[config.mk]
export PLATFORM = asap7
export DESIGN_NAME = axi_perf_rd
export DESIGN_NICKNAME = d
export VERILOG_FILES = /design/src/rtl/axi_perf_pkg.sv /design/src/rtl/axi_perf_rd_check.sv /design/src/rtl/axi_perf_rd.sv
export SDC_FILE = /design/constraint.sdc
export NUM_CORES = 1
export LEC_CHECK = 0
export ABC_AREA = 1
export CAP_MARGIN = 20
export CORE_MARGIN = 1
export CORE_UTILIZATION = 32
export CORNER = TC
export CTS_BUF_LIST = BUFx16f_ASAP7_75t_R
export DETAILED_ROUTE_END_ITERATION = 6
export DONT_BUFFER_PORTS = 1
export GPL_TIMING_DRIVEN = 0
export SYNTH_ARGS = -nofsm -noshare
export SYNTH_HDL_FRONTEND = slang
export SYNTH_SLANG_ARGS = --single-unit
[constraint.sdc]
# times in ps, capacitances in fF
create_clock -name clk -period 970 [get_ports clk]
set_input_delay 194 -clock clk [delete_from_list [all_inputs] [get_ports clk]]
set_output_delay 194 -clock clk [all_outputs]
set_load 10 [all_outputs]
[src/rtl/axi_perf_pkg.sv]
// Shared definitions for the AXI perf traffic generators (axi_perf_rd, axi_perf_wr).
package axi_perf_pkg;

  localparam logic [1:0] AXI_BURST_INCR = 2'b01;
  localparam logic [1:0] AXI_RESP_OKAY  = 2'b00;

  typedef enum logic [1:0] {
    ISSUE_IDLE  = 2'd0,
    ISSUE_ADDR  = 2'd1,
    ISSUE_DRAIN = 2'd2
  } issue_state_e;

endpackage

[src/rtl/axi_perf_rd_check.sv]
// Returned-data checker: rebuilds each beat's expected value from the burst/beat
// position and keeps a sticky error flag plus a saturating error count.
module axi_perf_rd_check
  import axi_perf_pkg::*;
#(
  parameter int AW = 20,
  parameter int DW = 16
) (
  input  logic          clk,
  input  logic          rst_n,
  input  logic          clear,
  input  logic          beat_valid,
  input  logic [DW-1:0] rdata,
  input  logic [1:0]    rresp,
  input  logic [AW-1:0] base_addr,
  input  logic [AW-1:0] stride,
  input  logic [2:0]    size,
  input  logic [15:0]   r_idx,
  input  logic [7:0]    beat_idx,
  output logic          rd_err,
  output logic [15:0]   rd_err_cnt
);

  localparam int XW = (DW > AW) ? DW : AW;

  logic [AW+15:0] stride_prod;
  logic [AW-1:0]  burst_addr;
  logic [AW-1:0]  beat_off;
  logic [AW-1:0]  exp_addr;
  logic [XW-1:0]  exp_ext;
  logic [DW-1:0]  exp_data;
  logic           beat_bad;
  logic           rd_err_d, rd_err_q;
  logic [15:0]    err_cnt_d, err_cnt_q;

  always_comb begin
    stride_prod = (AW+16)'(r_idx) * (AW+16)'(stride);
    burst_addr  = base_addr + stride_prod[AW-1:0];
    // beat_idx << 7 needs at most 15 bits
    beat_off    = AW'({7'd0, beat_idx} << size);
    exp_addr    = burst_addr + beat_off;
    exp_ext     = XW'(exp_addr);
    exp_data    = exp_ext[DW-1:0];
    beat_bad    = beat_valid && ((rdata != exp_data) || (rresp != AXI_RESP_OKAY));
    rd_err_d    = rd_err_q;
    err_cnt_d   = err_cnt_q;
    if (clear) begin
      rd_err_d  = 1'b0;
      err_cnt_d = '0;
    end else if (beat_bad) begin
      rd_err_d = 1'b1;
      if (err_cnt_q != 16'hFFFF) err_cnt_d = err_cnt_q + 16'd1;
    end
  end

  always_ff @(posedge clk) begin
    if (!rst_n) begin
      rd_err_q  <= 1'b0;
      err_cnt_q <= '0;
    end else begin
      rd_err_q  <= rd_err_d;
      err_cnt_q <= err_cnt_d;
    end
  end

  assign rd_err     = rd_err_q;
  assign rd_err_cnt = err_cnt_q;

endmodule

[src/rtl/axi_perf_rd.sv]
// Read-side AXI traffic generator: issues burst_num INCR bursts, sinks all R beats.
// Define AXI_PERF_RD_CHECK_EN to compile in returned-data checking.
module axi_perf_rd
  import axi_perf_pkg::*;
#(
  parameter int AXI_ADDR_WIDTH  = 20,
  parameter int AXI_DATA_WIDTH  = 16,
  parameter int AXI_ID_WIDTH    = 4,
  parameter int MAX_OUTSTANDING = 4
) (
  input  logic                      clk,
  input  logic                      rst_n,
  input  logic                      start,
  output logic                      busy,
  input  logic [AXI_ADDR_WIDTH-1:0] base_addr,
  input  logic [7:0]                burst_beats,
  input  logic [AXI_ADDR_WIDTH-1:0] burst_stride,
  input  logic [15:0]               burst_num,
  input  logic [2:0]                burst_arsize,
  output logic                      rd_err,
  output logic [15:0]               rd_err_cnt,
  output logic                      m_axi_arvalid,
  output logic [AXI_ID_WIDTH-1:0]   m_axi_arid,
  output logic [AXI_ADDR_WIDTH-1:0] m_axi_araddr,
  output logic [7:0]                m_axi_arlen,
  output logic [2:0]                m_axi_arsize,
  output logic [1:0]                m_axi_arburst,
  input  logic                      m_axi_arready,
  input  logic                      m_axi_rvalid,
  input  logic [AXI_ID_WIDTH-1:0]   m_axi_rid,
  input  logic [AXI_DATA_WIDTH-1:0] m_axi_rdata,
  input  logic [1:0]                m_axi_rresp,
  input  logic                      m_axi_rlast,
  output logic                      m_axi_rready,
  output issue_state_e              dbg_state
);

  localparam int AW = AXI_ADDR_WIDTH;
  localparam int OW = $clog2(MAX_OUTSTANDING + 1);
  localparam logic [OW-1:0] MAX_OUT = OW'(MAX_OUTSTANDING);
  localparam logic [OW-1:0] ONE_OUT = OW'(1);

  // Handshakes: a transfer happens on any clock edge where valid && ready.
  // rready simply mirrors busy; arvalid only rises when a slot is free.
  issue_state_e  state_d, state_q;
  logic          busy_d, busy_q, arvalid_d, arvalid_q;
  logic [AW-1:0] base_d, base_q, stride_d, stride_q, araddr_d, araddr_q;
  logic [7:0]    arlen_d, arlen_q, beat_idx_d, beat_idx_q;
  logic [2:0]    arsize_d, arsize_q;
  logic [15:0]   num_d, num_q, ar_idx_d, ar_idx_q, r_idx_d, r_idx_q;
  logic [OW-1:0] outst_d, outst_q;
  logic          start_acc, ar_hs, r_hs, rlast_hs, drained;

  assign start_acc = start && (state_q == ISSUE_IDLE);
  assign ar_hs     = arvalid_q && m_axi_arready;
  assign r_hs      = m_axi_rvalid && busy_q;
  assign rlast_hs  = r_hs && m_axi_rlast;

  always_comb begin
    state_d    = state_q;
    base_d     = base_q;
    stride_d   = stride_q;
    num_d      = num_q;
    araddr_d   = araddr_q;
    arlen_d    = arlen_q;
    arsize_d   = arsize_q;
    ar_idx_d   = ar_idx_q;
    r_idx_d    = r_idx_q;
    beat_idx_d = beat_idx_q;
    outst_d    = outst_q;
    if (ar_hs) begin
      ar_idx_d = ar_idx_q + 16'd1;
      araddr_d = araddr_q + stride_q;
    end
    if (r_hs) begin
      if (m_axi_rlast) begin
        beat_idx_d = '0;
        r_idx_d    = r_idx_q + 16'd1;
      end else begin
        beat_idx_d = beat_idx_q + 8'd1;
      end
    end
    if (ar_hs && !rlast_hs)      outst_d = outst_q + ONE_OUT;
    else if (!ar_hs && rlast_hs) outst_d = outst_q - ONE_OUT;
    drained = (outst_d == '0) && (r_idx_d == num_q);
    case (state_q)
      ISSUE_IDLE: begin
        if (start_acc) begin
          state_d    = ISSUE_ADDR;
          base_d     = base_addr;
          stride_d   = burst_stride;
          num_d      = burst_num;
          araddr_d   = base_addr;
          arlen_d    = (burst_beats == 8'd0) ? 8'd0 : burst_beats - 8'd1;
          arsize_d   = burst_arsize;
          ar_idx_d   = '0;
          r_idx_d    = '0;
          beat_idx_d = '0;
          outst_d    = '0;
        end
      end
      // An empty run (burst_num == 0) is already drained and drops straight back.
      ISSUE_ADDR:  if (ar_idx_d == num_q) state_d = drained ? ISSUE_IDLE : ISSUE_DRAIN;
      ISSUE_DRAIN: if (drained) state_d = ISSUE_IDLE;
      default:     state_d = ISSUE_IDLE;
    endcase
    arvalid_d = (state_d == ISSUE_ADDR) && (ar_idx_d < num_d) && (outst_d < MAX_OUT);
    busy_d    = (state_d != ISSUE_IDLE);
  end

  always_ff @(posedge clk) begin
    if (!rst_n) begin
      state_q    <= ISSUE_IDLE;
      busy_q     <= 1'b0;
      arvalid_q  <= 1'b0;
      base_q     <= '0;
      stride_q   <= '0;
      num_q      <= '0;
      araddr_q   <= '0;
      arlen_q    <= '0;
      arsize_q   <= '0;
      ar_idx_q   <= '0;
      r_idx_q    <= '0;
      beat_idx_q <= '0;
      outst_q    <= '0;
    end else begin
      state_q    <= state_d;
      busy_q     <= busy_d;
      arvalid_q  <= arvalid_d;
      base_q     <= base_d;
      stride_q   <= stride_d;
      num_q      <= num_d;
      araddr_q   <= araddr_d;
      arlen_q    <= arlen_d;
      arsize_q   <= arsize_d;
      ar_idx_q   <= ar_idx_d;
      r_idx_q    <= r_idx_d;
      beat_idx_q <= beat_idx_d;
      outst_q    <= outst_d;
    end
  end

  assign busy          = busy_q;
  assign dbg_state     = state_q;
  assign m_axi_arvalid = arvalid_q;
  assign m_axi_arid    = '0;
  assign m_axi_araddr  = araddr_q;
  assign m_axi_arlen   = arlen_q;
  assign m_axi_arsize  = arsize_q;
  assign m_axi_arburst = AXI_BURST_INCR;
  assign m_axi_rready  = busy_q;

  // Single-ID, in-order responses: rid carries no information.
  logic unused_rid;
  assign unused_rid = ^m_axi_rid;

`ifdef AXI_PERF_RD_CHECK_EN
  axi_perf_rd_check #(
    .AW(AW),
    .DW(AXI_DATA_WIDTH)
  ) u_check (
    .clk        (clk),
    .rst_n      (rst_n),
    .clear      (start_acc),
    .beat_valid (r_hs),
    .rdata      (m_axi_rdata),
    .rresp      (m_axi_rresp),
    .base_addr  (base_q),
    .stride     (stride_q),
    .size       (arsize_q),
    .r_idx      (r_idx_q),
    .beat_idx   (beat_idx_q),
    .rd_err     (rd_err),
    .rd_err_cnt (rd_err_cnt)
  );
`else
  logic unused_rdata;
  assign unused_rdata = ^{m_axi_rdata, m_axi_rresp, base_q};
  assign rd_err       = 1'b0;
  assign rd_err_cnt   = '0;
`endif

endmodule

# Yosys cells after proc, flatten, opt, wreduce, memory -nomap -nowiden

Index checks and enable logic that the tools add are counted.

Bits in registers: 106
Input bits: 95
Output and inout port bits: 59
Logic and storage cells: 62

Add/sub/neg operators: 6
Order comparisons: 2
Equality and inequality tests: 5
Mux-type cells: 22
Reductions and logical operators: 16

Operators with widths:

| kind                                               | number |
|---|---|
| two-way mux 16 bit                                 | 9 |
| two-way mux 20 bit                                 | 3 |
| adder 16 x 1 -> 16 bit (second input constant)     | 2 |
| == test 16 bit                                     | 2 |
| adder 20 bit                                       | 1 |
| less-than comparator 16 bit                        | 1 |
| two-way mux 3 bit                                  | 4 |
| logical AND 1 bit                                  | 9 |
| zero test 8 bit                                    | 1 |
| two-way mux 2 bit                                  | 4 |
| two-way mux 8 bit                                  | 1 |
| subtractor 8 x 1 -> 8 bit (second input constant)  | 1 |
| one-hot mux 2 bit (3 select lines)                 | 1 |
| == test 2 x 1 -> 1 bit (second input constant)     | 2 |
| adder 3 x 1 -> 3 bit (second input constant)       | 1 |
| zero test 3 bit                                    | 1 |
| less-than comparator 3 bit (second input constant) | 1 |
| subtractor 3 x 1 -> 3 bit (second input constant)  | 1 |
| == test 2 bit (second input constant)              | 1 |
| zero test 1 bit                                    | 2 |
| zero test 2 bit                                    | 1 |
| AND reduction 2 bit                                | 1 |
| nonzero test 2 bit                                 | 1 |

# Logic depth before layout (Yosys ltp)

Gate-level depths: netlist of the first run.

Word-level depth: 13
Mapped depth: 15

# Least setup slack after synthesis of the first run

No wires, ideal clock.

Path type: input-to-reg
Start point: input port m_axi_arready
End point: register state_q[0] (netlist: dbg_state[0])
Setup time: 20.3 ps
Arrival time: 436.1 ps
Path slack: 513.6 ps
Cell stages on the path: 13
Path buffers: 0
Cell sequence: INVx2 -> NOR2x2 -> NAND2x2 -> NAND2x1 -> NAND2x1 -> NAND2x1 -> NAND3x1 -> NOR2x1 -> NAND3x1 -> NOR2x1 -> AOI21x1 -> NOR2x1 -> INVx1

Cells in the longest elaborated chain, start to end: 9

Ends and longest elaborated chain:

| item                                   | line               | RTL |
|---|---|---|
| start, declared                        | axi_perf_rd.sv:28  | `input logic m_axi_arready,` |
| logical AND 1 bit (*)                  | axi_perf_rd.sv:55  | `assign ar_hs = arvalid_q && m_axi_arready;` |
| zero test 1 bit                        | axi_perf_rd.sv:84  | `else if (!ar_hs && rlast_hs) outst_d = outst_q - ONE_OUT;` |
| logical AND 1 bit                      | axi_perf_rd.sv:84  |  |
| two-way mux 3 bit                      | axi_perf_rd.sv:84  |  |
| two-way mux 3 bit                      | axi_perf_rd.sv:83  | `if (ar_hs && !rlast_hs) outst_d = outst_q + ONE_OUT;` |
| zero test 3 bit                        | axi_perf_rd.sv:85  | `drained = (outst_d == '0) && (r_idx_d == num_q);` |
| logical AND 1 bit                      | axi_perf_rd.sv:85  |  |
| two-way mux 2 bit                      | axi_perf_rd.sv:104 | `ISSUE_DRAIN: if (drained) state_d = ISSUE_IDLE;` |
| one-hot mux 2 bit (3 select lines) (*) | axi_perf_rd.sv:86  | `case (state_q)` |
| end signal, assigned                   | axi_perf_rd.sv:127 | `state_q <= state_d;` |
| end, declared                          | axi_perf_rd.sv:45  | `issue_state_e state_d, state_q;` |

Every way passes the cells marked *; elsewhere a longest branch is shown, timed or not.
A chain may end at the register's enable or synchronous reset.

# Worst setup path in the final report of the first run

Start point: input port start
End point: register r_idx_q[11]

Cells in the longest elaborated chain, start to end: 3

Ends and longest elaborated chain:

| item                 | line               | RTL |
|---|---|---|
| start, declared      | axi_perf_rd.sv:13  | `input logic start,` |
| logical AND 1 bit    | axi_perf_rd.sv:54  | `assign start_acc = start && (state_q == ISSUE_IDLE);` |
| two-way mux 16 bit   | axi_perf_rd.sv:88  | `if (start_acc) begin` |
| two-way mux 16 bit   | axi_perf_rd.sv:86  |  |
| end signal, assigned | axi_perf_rd.sv:137 | `r_idx_q <= r_idx_d;` |
| end, declared        | axi_perf_rd.sv:50  | `logic [15:0] num_d, num_q, ar_idx_d, ar_idx_q, r_idx_d, r_idx_q;` |

No other way between the ends.

==> results.json, run 1 <==
{
  "vdd_drop_max_mv": 1.26,
  "grt_max_degree": 18,
  "cts-root-buf": "BUFx16f",
  "dr_wl_m3_um": 1160,
  "hpwl_um": 2160,
  "cp.arrival_ps": 511,
  "post_drt_wl_per_cell_um": 2.28,
  "required_ps": 1012,
  "synth_top_cell_area_share": 0.266,
  "ys_warn_count": 1,
  "power_density_nw_per_um2": 3360,
  "relSlewSlack": 0.560,
  "critPathKind": "input port to flop",
  "cp.depth": 8,
  "overflow": 0,
  "clockBufferDepth": 2,
  "drive_gt1_frac": 0.246,
  "yosysSeqAreaShare": 0.266,
  "grt.total_usage": 0.0736,
  "post-place-ws_ps": 453,
  "skew_ps": 5.59,
  "dr.pass1.iters": 4,
  "nNetsFinal": 1120,
  "grt_pass1_vias": 7417,
  "cp_num_buf_inv": 5,
  "endpoint_kind": "flop",
  "period_share": 0.484,
  "die_y_um": 21.1,
  "fin_crit_ps": 469,
  "worst_pin_slew_ps": 141,
  "slowest_delay_ps": 49,
  "dr_wl_m4_um": 302,
  "p_seq_frac": 0.367,
  "cts_buffers": 9,
  "r2r_setup_slack_ps": 570,
  "setup_ws_ps": 501,
  "syn_avg_cell_area_um2": 0.117,
  "vias_per_cell": 6.75,
  "hold_ws_ps": 68.7,
  "cpMaxStageDelayCell": "OA211x2",
  "r2r_end": "m_axi_arvalid",
  "rsz0062_at_grt": "false",
  "layout_common_cells": "136 x INVx1, 119 x NOR2x1, 106 x DFFHQNx1",
  "p_int_mw": 0.267,
  "start_util": 0.324,
  "row_count": 70,
  "cp-start-kind": "input port",
  "dieArea_um2": 443,
  "core_um2": 359,
  "finalSetupTns_ps": 0,
  "clk_pin_slew_ps": 17,
  "grt_pass1_wl_um": 3950,
  "crit_end": "r_idx_q[11]",
  "clock_sinks": 106,
  "cts_setup_buffers": 0,
  "die_w_um": 21.1,
  "synth_cell_types": 40,
  "path_max_fanout": 10,
  "worstPathCellList": "AND3x1 > BUFx2 > BUFx3 > BUFx2 > NOR2x1 > BUFx2 > BUFx2 > OA211x2",
  "synth_cells": 991,
  "crit_family": "buffers and inverters",
  "fmaxAchievable_mhz": 2130,
  "ctsHtreeMaxLevel": 3,
  "ant_nets": 0,
  "cts_hold_buffers": 0,
  "p_clk_frac": 0.307,
  "drtIter0Drc": 110,
  "netlist_area_um2": 116,
  "r2r_cells": 12,
  "m2_length_um": 1110,
  "synth_top_area_cell": "DFFHQNx1",
  "drc_errors": 0,
  "cts_resized": 0,
  "drv_slew": 0,
  "final-setup-viol-count": 0,
  "tritoncts": "done",
  "power_frac_comb": 0.326,
  "synth_seq_cells": 106,
  "crit_top_cell": "BUFx2",
  "synth_area_leaders": "DFFHQNx1 27%, NOR2x1 9.0%, XOR2x2 6.5%",
  "drv_cap": 0,
  "outcome": "complete, no violations",
  "io_pins": 154,
  "insertedDiodeCount": 0,
  "switching_power_mw": 0.153,
  "area_growth_pct": 7.46,
  "routed_wl_um": 2660,
  "hp-class": "flop to flop",
  "startpoint": "start",
  "p_sw_frac": 0.363,
  "num_vias": 7884,
  "layout_commonest_cell": "INVx1",
  "total_power_mw": 0.420,
  "gp_congestion": 0.566,
  "leakagePower_nw": 108,
  "portBuffers": 0,
  "hold_viol_final": 0,
  "numPlacedInstances": 1152,
  "clk_latency_ps": 52,
  "worstReg2RegStart": "m_axi_arvalid",
  "final_cells": 1168
}
[logic make-up after synthesis]
logic type,count (synthesis),share of synthesized area
adders and majority gates,5,0.00690
xor gates and xnor gates,63,0.0873
other,2,0.000753
and+or+nand+nor,383,0.327
buffers and inverters,199,0.0937
AOI/OAI and AO/OA,233,0.219
DFF,106,0.266
[routing by layer]
layer | part of all wire | vias up | global-route usage
M7 | 0 | - | 0
M6 | 0 | 0 | 0
M5 | 0.032 | 2 | 0.0181
M4 | 0.11 | 79 | 0.0354
M3 | 0.44 | 401 | 0.136
M2 | 0.42 | 4207 | 0.171
M1 | - | 3195 | -
[worst min path at each step]
stage / from / to / depth (start not counted) / slack, ps
4_1_cts: r_idx_q[2] / r_idx_q[2] / 2 / 69
5_1_grt: r_idx_q[2] / r_idx_q[2] / 2 / 72
3_5_place_dp: r_idx_q[2] / r_idx_q[2] / 2 / 69
2_1_floorplan: r_idx_q[2] / r_idx_q[2] / 2 / 65
6_report: r_idx_q[2] / r_idx_q[2] / 2 / 69
3_3_place_gp: r_idx_q[2] / r_idx_q[2] / 2 / 67
[worst reg2reg max path, stage delays in order (launching register included)]
cell,delay (ps)
DFFHQNx1,87
INVx5,33
NAND3x2,39
NOR2x2,32
NAND2x2,28
NAND2x2,16
OR2x2,30
XOR2x2,33
NAND2x2,17
NOR3x1,14
AOI21x1,19
NOR2x1,16
NOR3x1,21
[sequential cells by signal, summed over array words and instances, names as in the netlist]
register and flops:
ar_idx_q 16, busy 1, dbg_state 2, m_axi_araddr 20, m_axi_arlen 8, m_axi_arsize 3, m_axi_arvalid 1, num_q 16
outst_q 3, r_idx_q 16, stride_q 20
[power by group through the flow]
stage / combinational (mW) / sequential [mW] / clock, mW
4_1_cts: 0.137 / 0.154 / 0.131
3_5_place_dp: 0.137 / 0.158 / 0
6_report: 0.137 / 0.154 / 0.129
3_3_place_gp: 0.137 / 0.158 / 0
2_1_floorplan: 0.124 / 0.157 / 0
5_1_grt: 0.143 / 0.154 / 0.135
[through the flow]
| step | util | instance area (um^2) |
|---|---|---|
| 2_1_floorplan | - | 117 |
| 4_1_cts | 0.348 | 125 |
| 3_5_place_dp | 0.337 | 121 |
| 3_3_place_gp | 0.337 | 121 |
| 5_1_grt | 0.348 | 125 |
| 6_report | 0.348 | 125 |
[synthesized netlist by cell type (all sizes together)]
cell type / number
BUF: 58
AOI21: 44
MAJ: 3
NOR2: 124
AND4: 4
AO22: 26
AO32: 8
TIELO: 1
XNOR2: 13
AOI211: 2
OA211: 6
AO21: 71
OR4: 2
NOR3: 16
OR2: 6
DFFHQN: 106
OAI21: 54
TIEHI: 1
AND2: 66
XOR2: 50
OAI22: 1
OR3: 8
AND3: 33
INV: 141
AOI22: 2
NAND2: 93
NAND3: 31
FA: 2
OA21: 19
[area by class of cell]
cell class	count	area [um^2]
buffer	58	4.59
clock buffer	10	3.21
clock inverter	6	0.467
fill	1740	234
inverter	141	6.30
multi-input combinational	684	74.3
sequential	106	30.9
tap	140	4.08
tie	23	1.01
Note: power is estimated with default switching activity, not from simulation.
==> run 2: changes to the inputs <==
Settings changed: ABC_AREA 1 to 0.
Clock period 970 ps to 455 ps, I/O delays scaled along.
==> results.json, run 2 <==
{
  "outcome": "finished, violations left",
  "violations": "setup timing",
  "post-place-ws_ps": -30.3,
  "clk_pin_slew_ps": 15,
  "gp_congestion": 0.568,
  "grt.total_usage": 0.0775,
  "yosys-top-cells-count": "106 x DFFHQNx1, 75 x INVx1, 63 x BUFx2",
  "cts_buffers": 9,
  "clock_sinks": 106,
  "ys_warn_count": 1,
  "io_pins": 154,
  "power_density_nw_per_um2": 7800,
  "min_path_cells": 1,
  "post-route-util": 0.359,
  "cts-root-buf": "BUFx16f",
  "cp.arrival_ps": 504,
  "syn_avg_cell_area_um2": 0.126,
  "synth_top_area_cell": "DFFHQNx1",
  "critPathKind": "flop to flop",
  "rsz0062_at_grt": "true",
  "period_share": 1.01,
  "final-setup-viol-count": 2,
  "vdd_drop_max_mv": 3.16,
  "overflow": 0,
  "clk_latency_ps": 50,
  "relSlewSlack": 0.578,
  "leakagePower_nw": 107,
  "tritoncts": "done",
  "start_util": 0.327,
  "m2_length_um": 1140,
  "synth_area_leaders": "DFFHQNx1 29%, XNOR2x2 7.6%, OA211x2 6.3%",
  "yosysSeqAreaShare": 0.293,
  "insertedDiodeCount": 0,
  "portBuffers": 0,
  "layout_commonest_cell": "DFFHQNx1",
  "finalSetupTns_ps": -7.26,
  "synth_seq_cells": 106,
  "ctsHtreeMaxLevel": 3,
  "synth_most_common_cell": "DFFHQNx1",
  "path_max_fanout": 3,
  "fmaxAchievable_mhz": 2170,
  "async_flop_share": 0,
  "cp-start-kind": "flop",
  "post_drt_wl_per_cell_um": 2.62,
  "drtIter0Drc": 148,
  "ant_nets": 0,
  "drv_cap": 0,
  "dr_wl_m3_um": 1180,
  "hpwl_um": 2080,
  "die_y_um": 20.2,
  "grt_max_degree": 18,
  "seqCellArea_um2": 30.9,
  "dr.pass1.iters": 4,
  "hold_viol_final": 0,
  "multi_input_area_um2": 66.4,
  "hp-class": "input port to flop",
  "dieArea_um2": 407,
  "area_growth_pct": 9.71,
  "core_um2": 322,
  "worst_pin_slew_ps": 135,
  "drive_gt1_frac": 0.466,
  "drv_slew": 0,
  "netlist_area_um2": 106,
  "grt_pass1_wl_um": 3840,
  "skew_ps": 4.71,
  "routed_wl_um": 2670,
  "drc_errors": 0,
  "grt_pass1_vias": 6716,
  "r2r_cells": 13,
  "die_w_um": 20.2,
  "synth_top_cell_area_share": 0.293,
  "dr_wl_m4_um": 231,
  "total_power_mw": 0.904,
  "vias_per_cell": 7.44,
  "cts_hold_buffers": 0,
  "fin_crit_ps": 460,
  "fill_cells": 1554,
  "layout_common_cells": "106 x DFFHQNx1, 71 x INVx1, 61 x BUFx2",
  "synth_cells": 836,
  "endpoint_kind": "flop",
  "row_count": 66,
  "setup_ws_ps": -4.79,
  "clockBufferDepth": 2,
  "required_ps": 499,
  "ys.flop_type": "DFFHQNx1",
  "nNetsFinal": 979,
  "synth_cell_types": 41,
  "num_vias": 7578
}
==> run 2: cell types whose count changed in the layout (fill, tap and decap cells not counted), moves of 37 or more <==
cell	delta
NOR2x1	-90
INVx1	-65
OA211x2	+51
AO21x1	-42
OAI21x1	-42
OR2x2	+42
NAND2x1	-40
XNOR2x2	+37
==> run 2: worst max-delay path: stages, from the launching register on <==
cell	delay (ps)
DFFHQNx1	55
INVx3	29
FAx1	28
INVx1	20
FAx1	28
MAJx2	38
OA21x2	26
OR4x1	32
OA211x2	39
OA211x2	39
XOR2x2	35
AND2x2	20
XNOR2x2	34
OA211x2	31
==> run 2: cells by family (layout without fill, tap and decap cells) <==
family | count (synthesis) | count (layout) | synth area share
buf+inv | 140 | 170 | 0.0773
xor+xnor | 94 | 94 | 0.143
other cells | 2 | 23 | 0.000829
compound gates | 180 | 180 | 0.203
flops | 106 | 106 | 0.293
fa+ha+maj | 22 | 22 | 0.0287
simple gates | 292 | 292 | 0.254
==> run 2: where the power goes <==
| part | leakage [nW] | total (mW) | internal, mW | switching (mW) |
|---|---|---|---|---|
| registers | 23.7 | 0.334 | 0.307 | 0.0267 |
| clock network | 6.45 | 0.301 | 0.184 | 0.117 |
| logic | 76.7 | 0.269 | 0.117 | 0.152 |
| total | 107 | 0.904 | 0.609 | 0.295 |
==> run 2: metrics by stage <==
step	cells	instance area (um^2)	hold slack [ps]
finish	1019	116	32.4
global route	1019	116	29.9
global placement	989	110	51.6
floorplan	857	107	50.2
detailed placement	989	110	51.8
CTS	1016	116	30.0
==> run 2: what timing repair did <==
| item | CTS | global route |
|---|---|---|
| endpoints found under the setup margin | 4 | 7 |
| setup buffers | 11 | 4 |
| pin swaps | 16 | 6 |
| resized for setup | 2 | 1 |
==> run 2: area by class of cell <==
type,count,area share
clock inverter,4,0.00252
tap,132,0.0332
inverter,75,0.0290
buffer,64,0.0417
multi-input combinational,588,0.573
sequential,106,0.267
clock buffer,12,0.0332
timing repair buffer,15,0.0113
tie,23,0.00869
==> run 2: layer usage <==
metal | track usage | vias to the layer above | part of all wire
M7 | 0 | - | 0
M6 | 0 | 0 | 0
M5 | 0.0262 | 0 | 0.043
M4 | 0.0251 | 88 | 0.087
M3 | 0.142 | 423 | 0.44
M2 | 0.187 | 4142 | 0.43
M1 | - | 2925 | -
==> run 2: path summary, 6_finish.rpt <==
kind	startpoint	endpoint	slack (ps)
setup / recovery	m_axi_araddr[1]	m_axi_araddr[15]	-5
hold / removal	burst_beats[0]	m_axi_arlen[0]	32
setup reg to reg	m_axi_araddr[1]	m_axi_araddr[15]	-5
hold reg to reg	m_axi_arlen[0]	m_axi_arlen[0]	52
